**config.mk**
```make
export PLATFORM = ihp-sg13g2
export DESIGN_NAME = pixel_compositor
export DESIGN_NICKNAME = d
export VERILOG_FILES = /design/src/rtl/game_pkg.sv /design/src/rtl/fade_ctrl.sv /design/src/rtl/pixel_compositor.sv
export SDC_FILE = /design/constraint.sdc
export NUM_CORES = 1
export LEC_CHECK = 0
export ABC_AREA = 1
export BUFFER_PORTS_ARGS = -buffer_cell sg13g2_buf_2
export CAP_MARGIN = 20
export CORE_UTILIZATION = 45
export DETAILED_ROUTE_END_ITERATION = 10
export GPL_ROUTABILITY_DRIVEN = 0
export GPL_TIMING_DRIVEN = 1
export MAX_ROUTING_LAYER = Metal4
export PLACE_DENSITY = 0.67
export SLEW_MARGIN = 20
export SYNTH_ARGS = -nofsm -noshare
export SYNTH_HDL_FRONTEND = slang
export SYNTH_SLANG_ARGS = --single-unit
```
**constraint.sdc**
```tcl
create_clock -name clk -period 4.9 [get_ports clk]
set_clock_uncertainty 0.1 [all_clocks]
set_input_delay 0.98 -clock clk [delete_from_list [all_inputs] [get_ports clk]]
set_output_delay 0.98 -clock clk [all_outputs]
set_load 0.03 [all_outputs]
```
**src/rtl/game_pkg.sv**
```systemverilog
`default_nettype none
// ---------------------------------------------------------------------------
// game_pkg: scene codes, tile IDs, colour key and fade types shared by the
// address generator and the pixel compositor.            Rev 1.0
// ---------------------------------------------------------------------------
package game_pkg;

  localparam logic [3:0] SC_START = 4'd0;
  localparam logic [3:0] SC_PLAY  = 4'd1;
  localparam logic [3:0] SC_LOSE  = 4'd2;
  localparam logic [3:0] SC_WIN   = 4'd3;
  localparam logic [3:0] SC_BOSS  = 4'd4;

  localparam logic [3:0] TILE_EMPTY  = 4'd0;
  localparam logic [3:0] TILE_SPIKE  = 4'd1;
  localparam logic [3:0] TILE_GATE_1 = 4'd2;
  localparam logic [3:0] TILE_GATE_2 = 4'd3;
  localparam logic [3:0] TILE_GATE_3 = 4'd4;
  localparam logic [3:0] TILE_LADDER = 4'd5;
  localparam logic [3:0] TILE_KEY    = 4'd6;
  localparam logic [3:0] TILE_DOOR   = 4'd7;
  localparam logic [3:0] TILE_FLOOR  = 4'd8;
  localparam logic [3:0] TILE_WALL   = 4'd9;

  localparam logic [11:0] COLOR_KEY_DEFAULT = 12'hF0F;

  localparam int FADE_W = 5;
  localparam logic [FADE_W-1:0] FADE_MAX = 5'd16;

  typedef enum logic [1:0] {
    FADE_IDLE = 2'd0,
    FADE_OUT  = 2'd1,
    FADE_WAIT = 2'd2,
    FADE_IN   = 2'd3
  } fade_state_e;

  // One pipeline stage of the T0-side delay line.
  typedef struct packed {
    logic active;
    logic top;
    logic hs;
    logic vs;
  } tap_t;

  // (c * L) >> 4; L = 16 is identity, so the product never exceeds 8 bits.
  function automatic logic [3:0] fade_channel(input logic [3:0] c,
                                              input logic [FADE_W-1:0] lvl);
    logic [7:0] prod;
    prod = 8'(c) * 8'(lvl);
    return prod[7:4];
  endfunction

endpackage
`default_nettype wire

```
**src/rtl/fade_ctrl.sv**
```systemverilog
`default_nettype none
// ---------------------------------------------------------------------------
// fade_ctrl: vsync-paced fade level sequencer for scene changes.  Rev 1.0
// ---------------------------------------------------------------------------
module fade_ctrl
  import game_pkg::*;
#(
  parameter int FRAMES_PER_STEP = 2
) (
  input  logic              clk,
  input  logic              rst,
  input  logic              vsync_in,
  input  logic [3:0]        state,
  input  logic [3:0]        next_state,
  output logic [FADE_W-1:0] level,
  output logic              fade_done,
  output logic              fading
);

  localparam logic [3:0] C_STEP_LAST = 4'(FRAMES_PER_STEP - 1);

  fade_state_e       r_fsm, w_fsm_nxt;
  logic [FADE_W-1:0] r_level, w_level_nxt;
  logic [3:0]        r_frame_cnt, w_frame_cnt_nxt;
  logic              r_vs_prev;
  logic              r_fade_done, w_fade_done_nxt;
  logic              w_tick, w_step, w_req;

  assign w_tick = vsync_in & ~r_vs_prev;
  assign w_step = w_tick && (r_frame_cnt == C_STEP_LAST);
  assign w_req  = (next_state != state);

  always_ff @(posedge clk or posedge rst) begin
    if (rst) begin
      r_fsm       <= FADE_IDLE;
      r_level     <= FADE_MAX;
      r_frame_cnt <= '0;
      r_vs_prev   <= 1'b1;
      r_fade_done <= 1'b0;
    end else begin
      r_fsm       <= w_fsm_nxt;
      r_level     <= w_level_nxt;
      r_frame_cnt <= w_frame_cnt_nxt;
      r_vs_prev   <= vsync_in;
      r_fade_done <= w_fade_done_nxt;
    end
  end

  // A request change always wins over a simultaneous step: L holds that cycle.
  always_comb begin
    w_fsm_nxt       = r_fsm;
    w_level_nxt     = r_level;
    w_fade_done_nxt = 1'b0;
    w_frame_cnt_nxt = r_frame_cnt;
    if (w_tick) begin
      w_frame_cnt_nxt = w_step ? 4'd0 : r_frame_cnt + 4'd1;
    end
    case (r_fsm)
      FADE_IDLE: begin
        w_level_nxt = FADE_MAX;
        if (w_req) w_fsm_nxt = FADE_OUT;
      end
      FADE_OUT: begin
        if (!w_req) begin
          w_fsm_nxt = FADE_IN;
        end else if (w_step) begin
          if (r_level <= 5'd1) begin
            w_level_nxt     = '0;
            w_fsm_nxt       = FADE_WAIT;
            w_fade_done_nxt = 1'b1;
          end else begin
            w_level_nxt = r_level - 5'd1;
          end
        end
      end
      FADE_WAIT: begin
        w_level_nxt = '0;
        if (!w_req) w_fsm_nxt = FADE_IN;
      end
      FADE_IN: begin
        if (w_req) begin
          w_fsm_nxt = FADE_OUT;
        end else if (w_step) begin
          w_level_nxt = r_level + 5'd1;
          if (r_level >= FADE_MAX - 5'd1) begin
            w_level_nxt = FADE_MAX;
            w_fsm_nxt   = FADE_IDLE;
          end
        end
      end
      default: begin
        w_fsm_nxt   = FADE_IDLE;
        w_level_nxt = FADE_MAX;
      end
    endcase
    if (w_fsm_nxt != r_fsm) w_frame_cnt_nxt = '0;
  end

  assign level     = r_level;
  assign fade_done = r_fade_done;
  assign fading    = (r_fsm != FADE_IDLE);

endmodule
`default_nettype wire

```
**src/rtl/pixel_compositor.sv**
```systemverilog
`default_nettype none
// ---------------------------------------------------------------------------
// pixel_compositor: resolves sprite/tile colour, delays syncs and applies the
// scene fade before driving the VGA pins.                 Rev 1.0
// ---------------------------------------------------------------------------
module pixel_compositor
  import game_pkg::*;
#(
  parameter logic [11:0] COLOR_KEY       = COLOR_KEY_DEFAULT,
  parameter logic [11:0] BG_PLAY         = 12'h000,
  parameter int          FRAMES_PER_STEP = 2
) (
  input  logic        clk,
  input  logic        rst,
  input  logic [9:0]  h_cnt,
  input  logic [9:0]  v_cnt,
  input  logic        hsync_in,
  input  logic        vsync_in,
  input  logic [11:0] pixel_data,
  input  logic        show_pixel,
  input  logic [3:0]  tile_id,
  input  logic        is_char_sync,
  input  logic        is_char_sync_1,
  input  logic [4:0]  gate_open,
  input  logic        spike_on,
  input  logic [3:0]  state,
  input  logic [3:0]  next_state,
  output logic [3:0]  vga_red,
  output logic [3:0]  vga_green,
  output logic [3:0]  vga_blue,
  output logic        hsync,
  output logic        vsync,
  output logic        fade_done,
  output logic        fading
);

  localparam tap_t C_TAP_RESET = '{active: 1'b0, top: 1'b0, hs: 1'b1, vs: 1'b1};

  tap_t              r_tap [3];
  tap_t              w_tap_in;
  logic [FADE_W-1:0] w_level;
  logic [11:0]       w_color;
  logic              w_char, w_gate_hit, w_tile_vis;
  logic              w_unused_gate;

  assign w_tap_in.active = (h_cnt < 10'd640) && (v_cnt < 10'd480);
  assign w_tap_in.top    = (v_cnt < 10'd256);
  assign w_tap_in.hs     = hsync_in;
  assign w_tap_in.vs     = vsync_in;

  always_ff @(posedge clk or posedge rst) begin
    if (rst) begin
      for (int i = 0; i < 3; i++) r_tap[i] <= C_TAP_RESET;
    end else begin
      r_tap[0] <= w_tap_in;
      for (int i = 1; i < 3; i++) r_tap[i] <= r_tap[i-1];
    end
  end

  // Gate-open bits 4/3/2 map to gates 1/2/3; the low two bits carry no gate.
  assign w_unused_gate = ^gate_open[1:0];
  assign w_char        = is_char_sync | is_char_sync_1;
  assign w_gate_hit    = ((tile_id == TILE_GATE_1) && gate_open[4]) ||
                         ((tile_id == TILE_GATE_2) && gate_open[3]) ||
                         ((tile_id == TILE_GATE_3) && gate_open[2]);
  assign w_tile_vis    = (tile_id != TILE_EMPTY) && !w_gate_hit &&
                         !((tile_id == TILE_SPIKE) && !spike_on);

  always_comb begin
    w_color = BG_PLAY;
    if (!r_tap[2].active) begin
      w_color = 12'h000;
    end else begin
      case (state)
        SC_START, SC_LOSE, SC_WIN: w_color = pixel_data;
        SC_PLAY, SC_BOSS: begin
          if ((state == SC_BOSS) && r_tap[2].top)      w_color = pixel_data;
          else if (w_char && (pixel_data != COLOR_KEY)) w_color = pixel_data;
          else if (show_pixel && w_tile_vis)            w_color = pixel_data;
          else                                          w_color = BG_PLAY;
        end
        default: w_color = BG_PLAY;
      endcase
    end
  end

  always_ff @(posedge clk or posedge rst) begin
    if (rst) begin
      vga_red   <= 4'h0;
      vga_green <= 4'h0;
      vga_blue  <= 4'h0;
      hsync     <= 1'b1;
      vsync     <= 1'b1;
    end else begin
      vga_red   <= fade_channel(w_color[11:8], w_level);
      vga_green <= fade_channel(w_color[7:4],  w_level);
      vga_blue  <= fade_channel(w_color[3:0],  w_level);
      hsync     <= r_tap[2].hs;
      vsync     <= r_tap[2].vs;
    end
  end

  fade_ctrl #(
    .FRAMES_PER_STEP(FRAMES_PER_STEP)
  ) u_fade_ctrl (
    .clk       (clk),
    .rst       (rst),
    .vsync_in  (vsync_in),
    .state     (state),
    .next_state(next_state),
    .level     (w_level),
    .fade_done (fade_done),
    .fading    (fading)
  );

endmodule
`default_nettype wire

```
**ihp-sg13g2_excerpts/config.mk**
```make
# Some lines of ihp-sg13g2/config.mk
# A value set with ?= is a default, which the design's own settings replace.
export DONT_USE_CELLS += \
sg13g2_lgcp_1 \
sg13g2_sighold \
sg13g2_slgcp_1 \
sg13g2_dfrbp_2
export CORE_MARGIN ?= 17.5
export PLACE_DENSITY ?= 0.65
export MIN_ROUTING_LAYER    ?= Metal2
export MAX_ROUTING_LAYER    ?= Metal5
```
**ihp-sg13g2_excerpts/tech.lef**
```lef
# Some lines of ihp-sg13g2/lef/sg13g2_tech.lef
LAYER Metal2
  TYPE ROUTING ;
  DIRECTION VERTICAL ;
  PITCH 0.48 ;
  WIDTH 0.20 ;
END Metal2
LAYER Metal3
  TYPE ROUTING ;
  DIRECTION HORIZONTAL ;
  PITCH 0.42 ;
  WIDTH 0.20 ;
END Metal3
LAYER Metal4
  TYPE ROUTING ;
  DIRECTION VERTICAL ;
  PITCH 0.48 ;
  WIDTH 0.20 ;
END Metal4
LAYER Metal5
  TYPE ROUTING ;
  DIRECTION HORIZONTAL ;
  PITCH 0.42 ;
  WIDTH 0.20 ;
END Metal5
# Some lines of ihp-sg13g2/lef/sg13g2_stdcell.lef
SITE CoreSite
  CLASS CORE ;
  SIZE 0.48 BY 3.78 ;
END CoreSite
```
**ihp-sg13g2_excerpts/setRC.tcl**
```tcl
# Some lines of ihp-sg13g2/setRC.tcl
# kohm/um and pF/um, for estimates until the routed wires are extracted.
set_layer_rc -layer Metal2 -resistance 2.53519E-03 -capacitance 1.69121E-04
set_layer_rc -layer Metal3 -resistance 1.54329E-03 -capacitance 1.82832E-04
set_layer_rc -layer Metal4 -resistance 6.31424E-04 -capacitance 1.66454E-04
set_layer_rc -layer Metal5 -resistance 6.84051E-04 -capacitance 8.57431E-05
set_wire_rc -signal -resistance 2.07259E-03 -capacitance 1.73072E-04
set_wire_rc -clock -resistance 2.48603E-03 -capacitance 1.44812E-04
```
**ihp-sg13g2_excerpts/cells.lib**
```liberty
/* An excerpt, not the whole library; the values are those that the flow read. Cells: for some kinds
   of gate, the type with the most instances after synthesis of the first run. It also covers part
   of the worst setup path after layout of the first run. Some of that path's arcs have their delay
   table, in full. Everything else is left out. */
/* ihp-sg13g2/lib/sg13g2_stdcell_typ_1p20V_25C.lib */
library (sg13g2_stdcell_typ_1p20V_25C) {
  delay_model : table_lookup;
  capacitive_load_unit (1,pf);
  leakage_power_unit : "1pW";
  time_unit : "1ns";
  voltage_unit : "1V";
  nom_temperature : 25;
  nom_voltage : 1.2;
  operating_conditions (sg13g2_stdcell_typ_1p20V_25C) {
    process : 1;
    temperature : 25;
    voltage : 1.2;
  }
  lu_table_template (TIMING_DELAY_7x7ds1) {
    variable_1 : input_net_transition;
    variable_2 : total_output_net_capacitance;
  }
  cell (sg13g2_buf_1) {
    area : 7.2576;
    pin (X) {
      direction : "output";
      function : "A";
      max_capacitance : 0.3;
      timing () {
        related_pin : "A";
        timing_sense : positive_unate;
        timing_type : combinational;
        cell_rise (TIMING_DELAY_7x7ds1) {
          index_1 ("0.0186, 0.0966, 0.174, 0.3294, 0.6408, 1.263, 2.5074");
          index_2 ("0.001, 0.0234, 0.039, 0.0648, 0.108, 0.18, 0.3");
          values ( \
            "0.0497009, 0.115315, 0.158891, 0.230819, 0.350969, 0.551218, 0.884669", \
            "0.0829743, 0.149228, 0.192875, 0.26469, 0.385024, 0.585176, 0.91895", \
            "0.103788, 0.170779, 0.214343, 0.286279, 0.406452, 0.606907, 0.940268", \
            "0.132908, 0.202704, 0.246186, 0.317797, 0.437829, 0.63809, 0.971759", \
            "0.172056, 0.249008, 0.292117, 0.363637, 0.483223, 0.683356, 1.01661", \
            "0.224761, 0.315172, 0.358203, 0.429152, 0.5489, 0.747993, 1.08054", \
            "0.295565, 0.406667, 0.45348, 0.525325, 0.64542, 0.845755, 1.1786" \
          );
        }
      }
    }
    pin (A) {
      direction : "input";
      capacitance : 0.00226339;
    }
  }
  cell (sg13g2_dfrbpq_1) {
    area : 48.9888;
    cell_leakage_power : 510.516;
    pin (Q) {
      direction : "output";
      function : "IQ";
      max_capacitance : 0.3;
    }
    pin (CLK) {
      direction : "input";
      capacitance : 0.00276968;
    }
    pin (D) {
      direction : "input";
      capacitance : 0.00141962;
    }
    pin (RESET_B) {
      direction : "input";
      capacitance : 0.00508666;
    }
    ff (IQ,IQN) {
      clear : "RESET_B'";
      clocked_on : "CLK";
      next_state : "D";
    }
  }
  cell (sg13g2_inv_1) {
    area : 5.4432;
    cell_leakage_power : 63.0032;
    pin (Y) {
      direction : "output";
      function : "!(A)";
      max_capacitance : 0.3;
    }
    pin (A) {
      direction : "input";
      capacitance : 0.00286745;
    }
  }
  cell (sg13g2_nand2_1) {
    area : 7.2576;
    cell_leakage_power : 81.2456;
    pin (Y) {
      direction : "output";
      function : "!(A*B)";
      max_capacitance : 0.3;
    }
    pin (A) {
      direction : "input";
      capacitance : 0.00288593;
    }
    pin (B) {
      direction : "input";
      capacitance : 0.00297812;
    }
  }
  cell (sg13g2_nand3_1) {
    area : 9.072;
    pin (Y) {
      direction : "output";
      function : "!(A*B*C)";
      max_capacitance : 0.3;
      timing () {
        related_pin : "B";
        timing_sense : negative_unate;
        timing_type : combinational;
        cell_fall (TIMING_DELAY_7x7ds1) {
          index_1 ("0.0186, 0.0966, 0.174, 0.3294, 0.6408, 1.263, 2.5074");
          index_2 ("0.001, 0.0234, 0.039, 0.0648, 0.108, 0.18, 0.3");
          values ( \
            "0.0533148, 0.188643, 0.281644, 0.435409, 0.692412, 1.12095, 1.83511", \
            "0.0793009, 0.223065, 0.316535, 0.470481, 0.727995, 1.15692, 1.87092", \
            "0.0964369, 0.254611, 0.349713, 0.504202, 0.761771, 1.19054, 1.9057", \
            "0.119542, 0.308527, 0.411013, 0.569884, 0.82877, 1.25777, 1.97299", \
            "0.151558, 0.395689, 0.514605, 0.689952, 0.960926, 1.39386, 2.10871", \
            "0.19783, 0.52577, 0.675432, 0.886294, 1.19177, 1.65365, 2.38264", \
            "0.268195, 0.709684, 0.911292, 1.18024, 1.55747, 2.09096, 2.88425" \
          );
        }
      }
    }
    pin (A) {
      direction : "input";
      capacitance : 0.00287977;
    }
    pin (B) {
      direction : "input";
      capacitance : 0.00300949;
    }
    pin (C) {
      direction : "input";
      capacitance : 0.00297917;
    }
  }
  cell (sg13g2_nor2_1) {
    area : 7.2576;
    cell_leakage_power : 82.9235;
    pin (Y) {
      direction : "output";
      function : "!(A+B)";
      max_capacitance : 0.3;
    }
    pin (A) {
      direction : "input";
      capacitance : 0.00304068;
    }
    pin (B) {
      direction : "input";
      capacitance : 0.00291906;
    }
  }
  cell (sg13g2_xnor2_1) {
    area : 14.5152;
    cell_leakage_power : 194.767;
    pin (Y) {
      direction : "output";
      function : "!(A^B)";
      max_capacitance : 0.3;
    }
    pin (A) {
      direction : "input";
      capacitance : 0.00562179;
    }
    pin (B) {
      direction : "input";
      capacitance : 0.00508831;
    }
  }
}
```
Use of the excerpt's cells after synthesis of the first run.
Instances and area: nand2_1 (count 87, area 631.4 µm²); inv_1 (count 71, area 386.5 µm²); nor2_1 (count 60, area 435.5 µm²); dfrbpq_1 (count 38, area 1861.6 µm²); nand3_1 (count 38, area 344.7 µm²); xnor2_1 (count 32, area 464.5 µm²); buf_1 (count 5, area 36.3 µm²); other types (25) (count 170, area 1845.0 µm²); total (count 501, area 6005.4 µm²).

Cell delays on the worst setup path of the routed design of the first run. With extracted wires. A load is pins plus wire; the timer also models wire resistance, so a delay can differ from the table's value at that load.

Kind: input -> register. Arrival at the input port: 0.9800 ns.

Arc by arc: buf_2 (arc A -> X, transitions rise -> rise, input wire delay 0.0001 ns, input slew 0.0001 ns, fanout 4, load 0.0189 pF, cell delay 0.0743 ns); inv_1 (arc A -> Y, transitions rise -> fall, input wire delay 0.0002 ns, input slew 0.0477 ns, fanout 1, load 0.0068 pF, cell delay 0.0434 ns); nor3_2 (arc A -> Y, transitions fall -> rise, input wire delay 0.0001 ns, input slew 0.0317 ns, fanout 1, load 0.0082 pF, cell delay 0.1062 ns); nand3_1 (arc C -> Y, transitions rise -> fall, input wire delay 0.0001 ns, input slew 0.0878 ns, fanout 1, load 0.0116 pF, cell delay 0.1460 ns); nand2b_2 (arc B -> Y, transitions fall -> rise, input wire delay 0.0002 ns, input slew 0.1199 ns, fanout 1, load 0.0066 pF, cell delay 0.0533 ns); nand2_2 (arc B -> Y, transitions rise -> fall, input wire delay 0.0000 ns, input slew 0.0416 ns, fanout 1, load 0.0062 pF, cell delay 0.0523 ns); nand2_2 (arc A -> Y, transitions fall -> rise, input wire delay 0.0001 ns, input slew 0.0319 ns, fanout 1, load 0.0064 pF, cell delay 0.0319 ns); nand2_2 (arc A -> Y, transitions rise -> fall, input wire delay 0.0000 ns, input slew 0.0315 ns, fanout 7, load 0.0314 pF, cell delay 0.1001 ns); nand2_2 (arc A -> Y, transitions fall -> rise, input wire delay 0.0003 ns, input slew 0.1078 ns, fanout 3, load 0.0133 pF, cell delay 0.0655 ns); buf_1 (arc A -> X, transitions rise -> rise, input wire delay 0.0001 ns, input slew 0.0532 ns, fanout 8, load 0.0623 pF, cell delay 0.2380 ns); nor2b_2 (arc A -> Y, transitions rise -> fall, input wire delay 0.0014 ns, input slew 0.2575 ns, fanout 5, load 0.0268 pF, cell delay 0.1284 ns); nand2_2 (arc A -> Y, transitions fall -> rise, input wire delay 0.0001 ns, input slew 0.0971 ns, fanout 3, load 0.0145 pF, cell delay 0.0657 ns); xnor2_1 (arc A -> Y, transitions rise -> rise, input wire delay 0.0001 ns, input slew 0.0621 ns, fanout 2, load 0.0128 pF, cell delay 0.1406 ns); xor2_1 (arc B -> X, transitions rise -> rise, input wire delay 0.0001 ns, input slew 0.1355 ns, fanout 1, load 0.0072 pF, cell delay 0.1532 ns); nand2b_2 (arc B -> Y, transitions rise -> fall, input wire delay 0.0001 ns, input slew 0.0948 ns, fanout 3, load 0.0118 pF, cell delay 0.0766 ns); nand3_1 (arc A -> Y, transitions fall -> rise, input wire delay 0.0001 ns, input slew 0.0578 ns, fanout 2, load 0.0080 pF, cell delay 0.0603 ns); nand3_1 (arc B -> Y, transitions rise -> fall, input wire delay 0.0001 ns, input slew 0.0618 ns, fanout 2, load 0.0108 pF, cell delay 0.1289 ns); o21ai_1 (arc A1 -> Y, transitions fall -> rise, input wire delay 0.0001 ns, input slew 0.1112 ns, fanout 2, load 0.0140 pF, cell delay 0.1933 ns); nand2b_2 (arc B -> Y, transitions rise -> fall, input wire delay 0.0002 ns, input slew 0.1711 ns, fanout 2, load 0.0098 pF, cell delay 0.0878 ns); nand2_2 (arc A -> Y, transitions fall -> rise, input wire delay 0.0001 ns, input slew 0.0642 ns, fanout 1, load 0.0069 pF, cell delay 0.0416 ns); nand2b_2 (arc B -> Y, transitions rise -> fall, input wire delay 0.0001 ns, input slew 0.0323 ns, fanout 1, load 0.0040 pF, cell delay 0.0380 ns); nand2_1 (arc A -> Y, transitions fall -> rise, input wire delay 0.0000 ns, input slew 0.0284 ns, fanout 1, load 0.0031 pF, cell delay 0.0316 ns).

Arrival time: 3.0404 ns. Required time: 4.9032 ns. Slack: 1.8628 ns.

==> summary.md, run 1 <==
The number of buffers created by CTS was 9. Data arrives at the worst endpoint at 3.04 ns. The number of gates resized after CTS was 0.

The total area inside the core boundary comes to 0.0131 sq mm. Most common cell in the synthesized netlist: sg13g2_nand2_1. The total setup buffers inserted after CTS is 0. Final sum of negative setup slack: 0 ns. TritonCTS built the clock tree. After the last flow step, the layout net total stands at 632. The global routing usage on Metal2 is 17.1%.

Global routing finished with a remaining overflow of 0. In this run the register-to-register setup slack is 2.84 ns. Once detail routing completed, the nets flagged for antenna violations numbered 0.

For the via count of the first global-routing pass, the log shows 3136. For the worst setup path, the data required time is 4.90 ns. Terminus of the critical flop-to-flop path: vga_blue[2].

For the final standard cell utilization of the core, the log shows 51.2%. The peak clock frequency supported by timing was 329 MHz; the number of diodes added for antenna fixing was 0. Pin placement for this block handled 73 I/O pins. The critical path capture point type was a flip-flop. The length in cells of the worst reg-to-reg path is 16. The run gives 0 as the max-slew violation total from the final report. The tools report the total chip power as 0.000879 W. Setup repair after global routing left no endpoint under its margin. The worst setup path is launched from an input pin. The library cell used as clock root buffer was sg13g2_buf_4. The setup violation total in the final timing report is 0, and the detail-routed via count per cell is 5.32.

The synthesized netlist occupies a cell area of 0.00601 sq mm. The worst hold margin was 0.0907 ns. The global routing usage on Metal3 is 10.1%. Global routing used 0% of the available Metal4 tracks.

The prevailing post-synth register cell is sg13g2_dfrbpq_1. The flow inserted 0 tap cells. The tree built by TritonCTS fans out to 38 sinks. The aggregate global-route resource usage is 9.15%, and the first-pass GRT wire length is 17500 um.

The flow ran to the end, and the final reports show no timing, DRC or antenna violations. In this run the deepest clock path goes through 2 buffers. Busiest layer in global routing: Metal2. The tools report the share of the yosys chip area belonging to registers as 31.0%.

For the cell leakage power, the log shows 420 nW. Subtracting the final worst setup slack from the clock period gives 3.04 ns. The warning count from the yosys run is 1, and the number of hold buffers added after CTS is 0.

The floorplan step defined a die boundary enclosing 0.0227 sq mm. Dividing the detail-routed wire length by the instance count gives 18.0 um. After synthesis, the cell types taking the most area are sg13g2_dfrbpq_1 (31%), sg13g2_nand2_1 (11%), sg13g2_xnor2_1 (7.7%). Input and output buffers added on the ports amount to 58. IR analysis of the VDD net gives a maximum drop of 1.94 mV. For the number of antenna violations at the first check in global routing, the log shows 0. The fraction of final layout cells with drive strength greater than 1 was 23.8%; the layout-stage area growth over the synthesis result was 11.4%. After legalization and detailed placement, the total HPWL measured 8600 um. The worst hold path passes through 0 cells.

The startpoint identified for the worst hold timing path is r_tap[7]. The H-tree generated during clock tree synthesis spans 3 levels. The final layout contains routed wiring with a total length of 10300 um. At the pin with the least slew margin, the transition time is 0.257 ns.

After clock tree synthesis, the clock-pin slew on the worst setup and hold paths is 0.04 ns. Maximum net fanout on the critical path: 8. The most critical setup path has its startpoint at pixel_data[10]. Row generation in the floorplan step produced 30 rows.

For this configuration, the core starts out at a cell density of 46.0%. First-pass detailed-route iteration total: 4. For the routed via count, the log shows 3058. Summed over all instances, the cell type with the most area after synthesis is sg13g2_dfrbpq_1. Headroom to the max-slew limit came out at 89.7%.

Max-cap violations in this run came to 0. The width of the die works out to 151 um. The worst reg2reg path startpoint was r_tap[2].

The number of nets handed over by synthesis was 558. Entering global routing, the biggest net connects 9 pins. The average cell area after synthesis was 12.0 sq um. The number of max-fanout violations in the final report is 0, and the power density normalized to cell area is 131 mW/mm^2. The run gives 0.22 ns as the clock latency at the later pin of the worst-skew pair. The portion of the clock cycle consumed by the worst path in the final layout is 62.0%. The path with the worst hold slack has its endpoint at r_tap[3]. The run gives 0 as the post-detailed-route DRC marker count. The number of failing hold endpoints at the final stage came out at 0. The worst setup path is of the in2reg kind. From bottom edge to top edge, the die measures 151 um. Synthesis instantiated 32 different standard cells from the library. The synthesized design devotes to its leading area cell type 31.0% of total area.

Path class of the lowest-slack min-delay path: reg2reg. The tools report the DRC marker count from the first detailed-route iteration as 114. Counting instances in the post-synthesis netlist gives the leading cell types as sg13g2_nand2_1 (87), sg13g2_inv_1 (71), sg13g2_nor2_1 (60).

Counting every instance in the synthesized netlist gives 501. The synthesized design contains 38 register bits.
-- layout by cell type, fill, tap and decap left out, drive strengths merged --
cell,instances
nor4,3
and2,4
nand3,38
nor2b,16
or2,1
and3,2
nand3b,1
xnor2,32
nor2,69
a22oi,6
nand2b,15
a21oi,22
dfrbpq,38
o21ai,12
nand4,6
xor2,15
buf,80
inv,82
nand2,122
nor3,10
a21o,1
-- state kept, by name (all words and copies together), names as in the netlist, 2 cells and up --
register and count:
r_tap 11, u_fade_ctrl.r_frame_cnt 4, u_fade_ctrl.level 5, vga_red 4, u_fade_ctrl.r_fsm 2, vga_blue 4, vga_green 4
-- worst max-delay path: stages --
cell and delay [ns]:
sg13g2_buf_2 0.07, sg13g2_inv_1 0.04, sg13g2_nor3_2 0.11, sg13g2_nand3_1 0.15, sg13g2_nand2b_2 0.05, sg13g2_nand2_2 0.05, sg13g2_nand2_2 0.03, sg13g2_nand2_2 0.10
sg13g2_nand2_2 0.07, sg13g2_buf_1 0.24, sg13g2_nor2b_2 0.13, sg13g2_nand2_2 0.07, sg13g2_xnor2_1 0.14, sg13g2_xor2_1 0.15, sg13g2_nand2b_2 0.08, sg13g2_nand3_1 0.06
sg13g2_nand3_1 0.13, sg13g2_o21ai_1 0.19, sg13g2_nand2b_2 0.09, sg13g2_nand2_2 0.04, sg13g2_nand2b_2 0.04, sg13g2_nand2_1 0.03
-- where the power goes --
group	internal (W)	total (W)	switching (W)
clock	0.0000685	0.000141	0.0000717
sequential	0.000470	0.000494	0.0000245
combinational	0.0000886	0.000245	0.000156
-- metal layers --
metal   part of all wire (%)  routed length (um)  vias to the layer above
Metal1                     -                   -                     1727
Metal2                    57                5880                     1279
Metal3                    41                4200                       52
Metal4                   2.6                 267                        0
Metal5                     0                   0                        -
-- kinds of logic (layout without fill, tap and decap cells) --
group | count (synthesis) | after routing | share of synthesized area [%]
xor+xnor | 47 | 47 | 11.4
compound gates | 41 | 41 | 6.52
simple gates | 287 | 287 | 42.2
buf+inv | 88 | 162 | 8.94
flops | 38 | 38 | 31.0
-- worst max path at each step --
stage,to,slack [ns],cells after the start
final,vga_blue[2],1.86,22
after global routing,vga_green[2],1.64,25
after CTS,vga_blue[2],1.86,22
after detailed placement,vga_blue[2],1.63,22
after global placement,vga_green[2],1.70,22
after floorplan,vga_green[2],2.19,23
-- layout make-up --
| class | count | area, sq um |
|---|---|---|
| Multi-Input combinational cell | 375 | 3610 |
| Fill cell | 818 | 6370 |
| Sequential cell | 38 | 1860 |
| Clock buffer | 9 | 131 |
| Inverter | 80 | 459 |
| Timing Repair Buffer | 71 | 621 |
| Clock inverter | 2 | 10.9 |
-- metrics by stage --
step | instance area (sq um) | setup WS [ns] | cells
after global routing | 6690 | 1.64 | 575
final | 6690 | 1.86 | 575
after CTS | 6690 | 1.86 | 575
after detailed placement | 6550 | 1.63 | 564
after global placement | 6550 | 1.70 | 564
after floorplan | 6010 | 2.19 | 501
(Power assumes the default switching activity.)
==> run 2, diff against run 1 <==
==> constraint.sdc (replaced) <==
create_clock -name clk -period 2.88 [get_ports clk]
set_clock_uncertainty 0.1 [all_clocks]
set_input_delay 0.576 -clock clk [delete_from_list [all_inputs] [get_ports clk]]
set_output_delay 0.576 -clock clk [all_outputs]
set_load 0.03 [all_outputs]
==> run 2 against run 1 <==
Net effect:
- first-iteration DRC count is 52% higher
- final cell count stayed put
- worst setup slack lost 1.5 ns
- critical path type unchanged
- largest cell class unchanged
==> summary.md, run 2 (synthesized netlist as in run 1, its figures left out) <==
The run finished with clean final reports. The endpoint identified for the worst register-to-register timing path is vga_red[3]. The final antenna-violating net count is 0 (unchanged). The internal power summed over all cells came out at 0.00107 W (+70%).

The tools report the final-stage net count as 632 (unchanged). By instance count, the cell type seen most on the critical path is sg13g2_nand2_2. The first-pass detailed-route iteration total was 4 (unchanged); the post-cts gate resize count was 0 (unchanged). The setup violation total in the final timing report came out at 0 (unchanged). For the aggregate global-route resource usage, the log shows 9.16% (about the same). The post-detailed-route DRC marker count is 0 (unchanged), and the maximum level of the CTS H-tree is 3 (unchanged). The worst IR drop on VDD is 3.08 mV (+58%), and the initial cell density of the core is 46.0% (unchanged). The library cell used as clock root buffer was sg13g2_buf_4.

Based on the critical path, the design can be clocked at up to 405 MHz. The class of the most critical setup path was in2reg. The maximum net fanout on the critical path was 8 (unchanged).

The number of buffers created by CTS was 9 (unchanged); the CTS sink count was 38 (unchanged). In the finished design, the share of the clock period the worst path needs comes to 85.7%. The routed via count is 3078 (+0.65%), and the largest net degree at the start of global routing is 9 (unchanged). The final sum of negative setup slack was 0 ns (unchanged); the count of cells along the worst hold path was 0 (unchanged).

The wire length after detailed routing was 10300 um (about the same); the detailed-placement wirelength estimate was 8590 um (about the same). The normalized max-slew margin came out at 89.9% (+0.20 points). The top cell types in the final layout, fill and taps aside, are sg13g2_nand2_1 (87), sg13g2_inv_1 (73), sg13g2_nor2_1 (60), sg13g2_buf_2 (58). For the maximum clock insertion buffer count, the log shows 2 (unchanged).

The run gives 3169 (+1.1%) as the via count of the first global-routing pass. For the required time at the worst-slack endpoint, the log shows 2.89 ns (-2.01 ns). The quantity of I/O buffers inserted on ports came out at 58 (unchanged). The number of diodes added for antenna fixing was 0 (unchanged).

The length in cells of the worst reg-to-reg path works out to 18 (+2). The tools report the startpoint class of the critical path as an input pin. The logs give 575 (unchanged) for the filler-free cell count of the finished design and 0.00361 sq mm (unchanged) for the area occupied by multi-input gates. Detail-routed via count per cell: 5.35 (+0.65%).

The proportion of power drawn by the clock network is 16.2% (+0.2 points), and the total overflow reported by the global router is 0 (unchanged). The power density normalized to cell area was 224 mW/mm^2 (+71%); the die area was 0.0227 sq mm (unchanged). Number of cell rows: 30 (unchanged).

The average wire per standard cell came out at 18.0 um (about the same). The tools report the number of max-fanout violations in the final report as 0 (unchanged). The worst hold path begins at r_tap[7].

The run gives 820 (+0.24%) as the layout filler cell count. For hold timing, the worst endpoint is r_tap[3]. The first-pass GRT wire length was 17500 um (about the same). Sequential power share: 55.7% (-0.5 points). Worst reg2reg path startpoint: r_tap[2].

The biggest cell delay along the critical path was 0.19 ns (-0.05 ns). Proportion of total power due to net switching: 29.0% (+0.30 points). The logs give 0.91 ns (-1.93 ns) for the minimum setup slack among reg-to-reg paths and 0.000435 W (+73%) for the net switching power. Actual transition at the worst max-transition pin: 0.253 ns (-0.00497 ns).

STA classifies the critical path endpoint as a flip-flop. The number of flip-flops in the largest register was 11 (unchanged); the number of failing hold endpoints at the final stage was 0 (unchanged). Setup repair after global routing left no endpoint under its margin.

Max-slew violation total from the final report: 0 (unchanged). TritonCTS built the clock tree. The tools report the number of hold buffers added after CTS as 0 (unchanged). The total area of sequential cells was 0.00186 sq mm (unchanged); the final critical delay including setup and external delays was 2.47 ns. The worst hold path belongs to the class reg2reg.

The number of max-cap violations is 0 (unchanged). For the area of the core region, the log shows 0.0131 sq mm (unchanged). The tools report the number of I/O pins as 73 (unchanged). The portion of total power attributed to combinational logic is 28.2% (+0.4 points). For the number of antenna violations at the first check in global routing, the log shows 0 (unchanged). For the total chip power, the log shows 0.00150 W (+71%). r_tap holds more flip-flops than any other register.

The overall die height was 151 um (unchanged); the data arrival at the endpoint of the critical path was 2.48 ns (-0.56 ns). On the critical path, the stage with the largest delay is an instance of sg13g2_o21ai_1. The run gives 564 (unchanged) as the number of cells in the design after placement.

Clock latency at the later pin of the worst-skew pair: 0.23 ns (about the same). The clock transition at the register clock pins on the worst setup and hold paths after CTS is 0.04 ns (about the same), and the well-tap cell count is 0 (unchanged). The fraction of final layout cells with drive strength greater than 1 was 23.8% (unchanged). The DRC marker count from the first detailed-route iteration is 173 (+52%). The layout-stage area growth over the synthesis result is 11.4% (unchanged). The total setup buffers inserted after CTS is 0 (unchanged).

The leading cell type in the layout, fill and taps excluded is sg13g2_nand2_1. The width of the die is 151 um (unchanged), and the cell leakage power is 420 nW (about the same).
## run 2: worst max path at each step
| stage | start | endpoint | slack, ns | depth (start not counted) |
|---|---|---|---|---|
| global placement | tile_id[1] | vga_red[3] | 0.22 | 26 |
| global route | tile_id[1] | vga_red[3] | 0.16 | 26 |
| detailed placement | tile_id[1] | vga_red[3] | 0.17 | 26 |
| CTS | tile_id[1] | vga_red[3] | 0.42 | 26 |
| finish | tile_id[1] | vga_red[3] | 0.41 | 26 |
| floorplan | tile_id[0] | vga_green[2] | 0.58 | 23 |
## run 2: worst max-delay path, delay by kind of cell
family | cells | cell delay (ns)
buffers and inverters | 4 | 0.29
AOI/OAI and AO/OA | 1 | 0.19
and+or+nand+nor | 21 | 1.41
## run 2: power groups by stage
stage | Combinational, W | Sequential [W] | Clock, W
after floorplan | 0.000306 | 0.000836 | 0
after global placement | 0.000410 | 0.000845 | 0
after detailed placement | 0.000420 | 0.000845 | 0
after CTS | 0.000422 | 0.000836 | 0.000253
after global routing | 0.000474 | 0.000842 | 0.000276
final | 0.000423 | 0.000836 | 0.000243
## run 2: metal layers
layer,routed length [um],up-vias,global-route usage (%)
Metal3,4250,51,10.3
Metal1,-,1726,-
Metal2,5870,1301,16.9
Metal5,0,-,-
Metal4,215,0,0
## run 2: through the flow
stage	hold slack, ns	utilization [%]	cell area, sq um	worst slack, ns
after floorplan	0.0836	-	6010	0.575
after global placement	0.0839	50.1	6550	0.216
after detailed placement	0.0842	50.1	6550	0.169
after CTS	0.0954	51.2	6690	0.420
after global routing	0.0972	51.2	6690	0.164
final	0.0947	51.2	6690	0.412
## run 2: final cells by class
class	count	area share, %
Multi-Input combinational cell	375	53.9
Sequential cell	38	27.8
Timing Repair Buffer	71	9.28
Inverter	80	6.86
Clock buffer	9	1.95
Clock inverter	2	0.163
==> run 3, diff against run 2 <==
--- a/config.mk
+++ b/config.mk
@@ -14,6 +14,7 @@
 export GPL_TIMING_DRIVEN = 1
 export MAX_ROUTING_LAYER = Metal4
 export PLACE_DENSITY = 0.67
+export REMOVE_ABC_BUFFERS = 1
 export SLEW_MARGIN = 20
 export SYNTH_ARGS = -nofsm -noshare
 export SYNTH_HDL_FRONTEND = slang
==> run 3 against run 2 <==
Net effect:
- clock power is essentially flat
- worst setup slack got worse by 0.023 ns
- total power fell by 0.48%
- die area unchanged
- largest power group unchanged
- critical endpoint unchanged
- count of clock-buffer cells in the layout is the same
- non-clock buffer count up 1
- critical path depth stayed put
==> summary.md, run 3 (synthesized netlist as in run 1, its figures left out) <==
The run finished with clean final reports. Number of hold buffers added after CTS: 0 (unchanged). The clock transition at the register clock pins on the worst setup and hold paths after CTS was 0.04 ns (about the same). The setup violation total in the final timing report was 0 (unchanged); the detailed-placement wirelength estimate was 8730 um (+1.6%). The run gives 401 MHz (-0.92%) as the peak clock frequency supported by timing. The layout filler cell count came out at 822 (+0.24%). The library cell used most frequently in the layout, excluding fill and tap cells, is sg13g2_nand2_1. The die area came out at 0.0227 sq mm (unchanged). The via count of the first global-routing pass is 3051 (-3.7%). The overall die height is 151 um (unchanged), and the detail-routed via count per cell is 5.35 (-0.14%). For the largest net degree at the start of global routing, the log shows 9 (unchanged).

The run gives 46.0% (unchanged) as the initial cell density of the core. The normalized max-slew margin was 90.9% (+0.93 points); the CTS sink count was 38 (unchanged). The number of buffers created by CTS was 9 (unchanged). The number of I/O pins is 73 (unchanged).

The max-slew violation total from the final report was 0 (unchanged). Setup repair after global routing left no endpoint under its margin. For the final-stage net count, the log shows 633 (+0.16%). TritonCTS built the clock tree. The actual transition at the worst max-transition pin is 0.229 ns (-0.0233 ns), and the post-cts gate resize count is 0 (unchanged). The tree is rooted in a sg13g2_buf_4. The average wire per standard cell was 18.1 um (+0.88%).

The run gives 0 (unchanged) as the post-detailed-route DRC marker count. The run gives 17.2% (+0.31 points) as the global routing usage on Metal2. The width of the die came out at 151 um (unchanged). The number of flip-flops in the largest register came out at 11 (unchanged). The quantity of I/O buffers inserted on ports was 58 (unchanged).

First-pass detailed-route iteration total: 4 (unchanged). The slowest cell on the critical path was sg13g2_nand2_2. The total setup buffers inserted after CTS was 0 (unchanged). The logs give 0 (unchanged) for the final antenna-violating net count and 0% (unchanged) for the global routing Metal4 resource utilization. The min-delay analysis places its worst path in the category reg2reg. The number of antenna violations at the first check in global routing was 0 (unchanged); the wire length after detailed routing was 10400 um (+1.1%). The fraction of final layout cells with drive strength greater than 1 is 23.8% (-0.041 points), and the number of diodes added for antenna fixing is 0 (unchanged).

The worst hold margin is 0.0910 ns (-0.00369 ns), and the maximum net fanout on the critical path is 8 (unchanged). The busiest layer in global routing is Metal2. The critical path capture point type was a flip-flop.

For the required time at the worst-slack endpoint, the log shows 2.90 ns (about the same). The most numerous cell type found on the critical path is sg13g2_nand2_2. The logs give 0.00149 W (-0.48%) for the total chip power and 3.67 mV (+19%) for the worst IR drop on VDD. Portion of the clock cycle consumed by the worst path in the final layout: 86.5% (+0.80 points).

The biggest cell delay along the critical path is 0.20 ns (about the same). DRC marker count from the first detailed-route iteration: 189 (+9.2%). The number of max-cap violations is 0 (unchanged), and the number of failing hold endpoints at the final stage is 0 (unchanged). The power density normalized to cell area was 223 mW/mm^2 (-0.59%). The logs give 0.0131 sq mm (unchanged) for the area of the core region and 30 (unchanged) for the number of cell rows. The global routing usage on Metal3 was 9.79% (-0.47 points); the routed via count was 3079 (+0.032%). The class of the most critical setup path is in2reg. The aggregate global-route resource usage is 9.07% (-0.093 points). The number of max-fanout violations in the final report is 0 (unchanged). In the layout the commonest cells are sg13g2_nand2_1 (87), sg13g2_inv_1 (73), sg13g2_nor2_1 (60), sg13g2_buf_2 (58). The first-pass GRT wire length is 17400 um (-0.78%), and the layout-stage area growth over the synthesis result is 11.5%. The total overflow reported by the global router was 0 (unchanged); the well-tap cell count was 0 (unchanged). The worst setup path is launched from an input pin. Counting flops per register, the top entry is r_tap. The logs give 0.23 ns (about the same) for the clock latency at the later pin of the worst-skew pair and 2 (unchanged) for the maximum clock insertion buffer count. For the data arrival at the endpoint of the critical path, the log shows 2.51 ns (+0.03 ns). The tools report the cell leakage power as 419 nW (-0.26%). The maximum level of the CTS H-tree came out at 3 (unchanged).

The final critical delay including setup and external delays is 2.49 ns (+0.0230 ns), and the final sum of negative setup slack is 0 ns (unchanged).
run 3: cell types whose count changed in the layout (fill, tap and decap cells not counted), sizes merged:
| cell | before | now |
|---|---|---|
| buf | 80 | 81 |
run 3: critical path: cells and delay by family:
family / cells / cell delay [ns]
buffers and inverters: 4 / 0.30
AOI/OAI and AO/OA: 1 / 0.19
and+or+nand+nor: 21 / 1.45
run 3: path summary, 6_finish.rpt:
| path | startpoint | end | slack, ns | cells after the start |
|---|---|---|---|---|
| min reg2reg | r_tap[1] | hsync | 0.09 | 0 |
| min in group asynchronous | rst | u_fade_ctrl.r_frame_cnt[2] | 0.59 | 2 |
| max | tile_id[1] | vga_red[3] | 0.39 | 26 |
| min | r_tap[1] | hsync | 0.09 | 0 |
| max reg2reg | r_tap[2] | vga_red[3] | 0.88 | 18 |
| max in group asynchronous | rst | vga_blue[1] | 1.57 | 4 |
run 3: stage by stage:
step / util, % / cells / area [sq um] / setup WS [ns]
3_5_place_dp: 50.2 / 565 / 6560 / 0.169
6_report: 51.3 / 576 / 6700 / 0.389
3_3_place_gp: 50.2 / 565 / 6560 / 0.213
4_1_cts: 51.3 / 576 / 6700 / 0.415
2_1_floorplan: - / 493 / 5930 / 0.524
5_1_grt: 51.3 / 576 / 6700 / 0.197
run 3: cell type report:
type	instances	area [sq um]	area share, %
clock buffer	9	131	1.95
clock inverter	2	10.9	0.163
inverter	80	459	6.85
multi-input combinational	375	3610	53.9
sequential	38	1860	27.8
timing repair buffer	72	628	9.37
run 3: power by group:
| group | switching (W) | internal (W) |
|---|---|---|
| logic | 0.000266 | 0.000151 |
| registers | 0.0000377 | 0.000799 |
| clock network | 0.000124 | 0.000117 |
run 3: per-layer routing:
layer   vias to the layer above  part of all wire (%)  wire length, um
Metal1                     1730                     -                -
Metal5                        -                     0                0
Metal4                        0                   2.7              277
Metal2                     1295                    57             5930
Metal3                       54                    41             4240
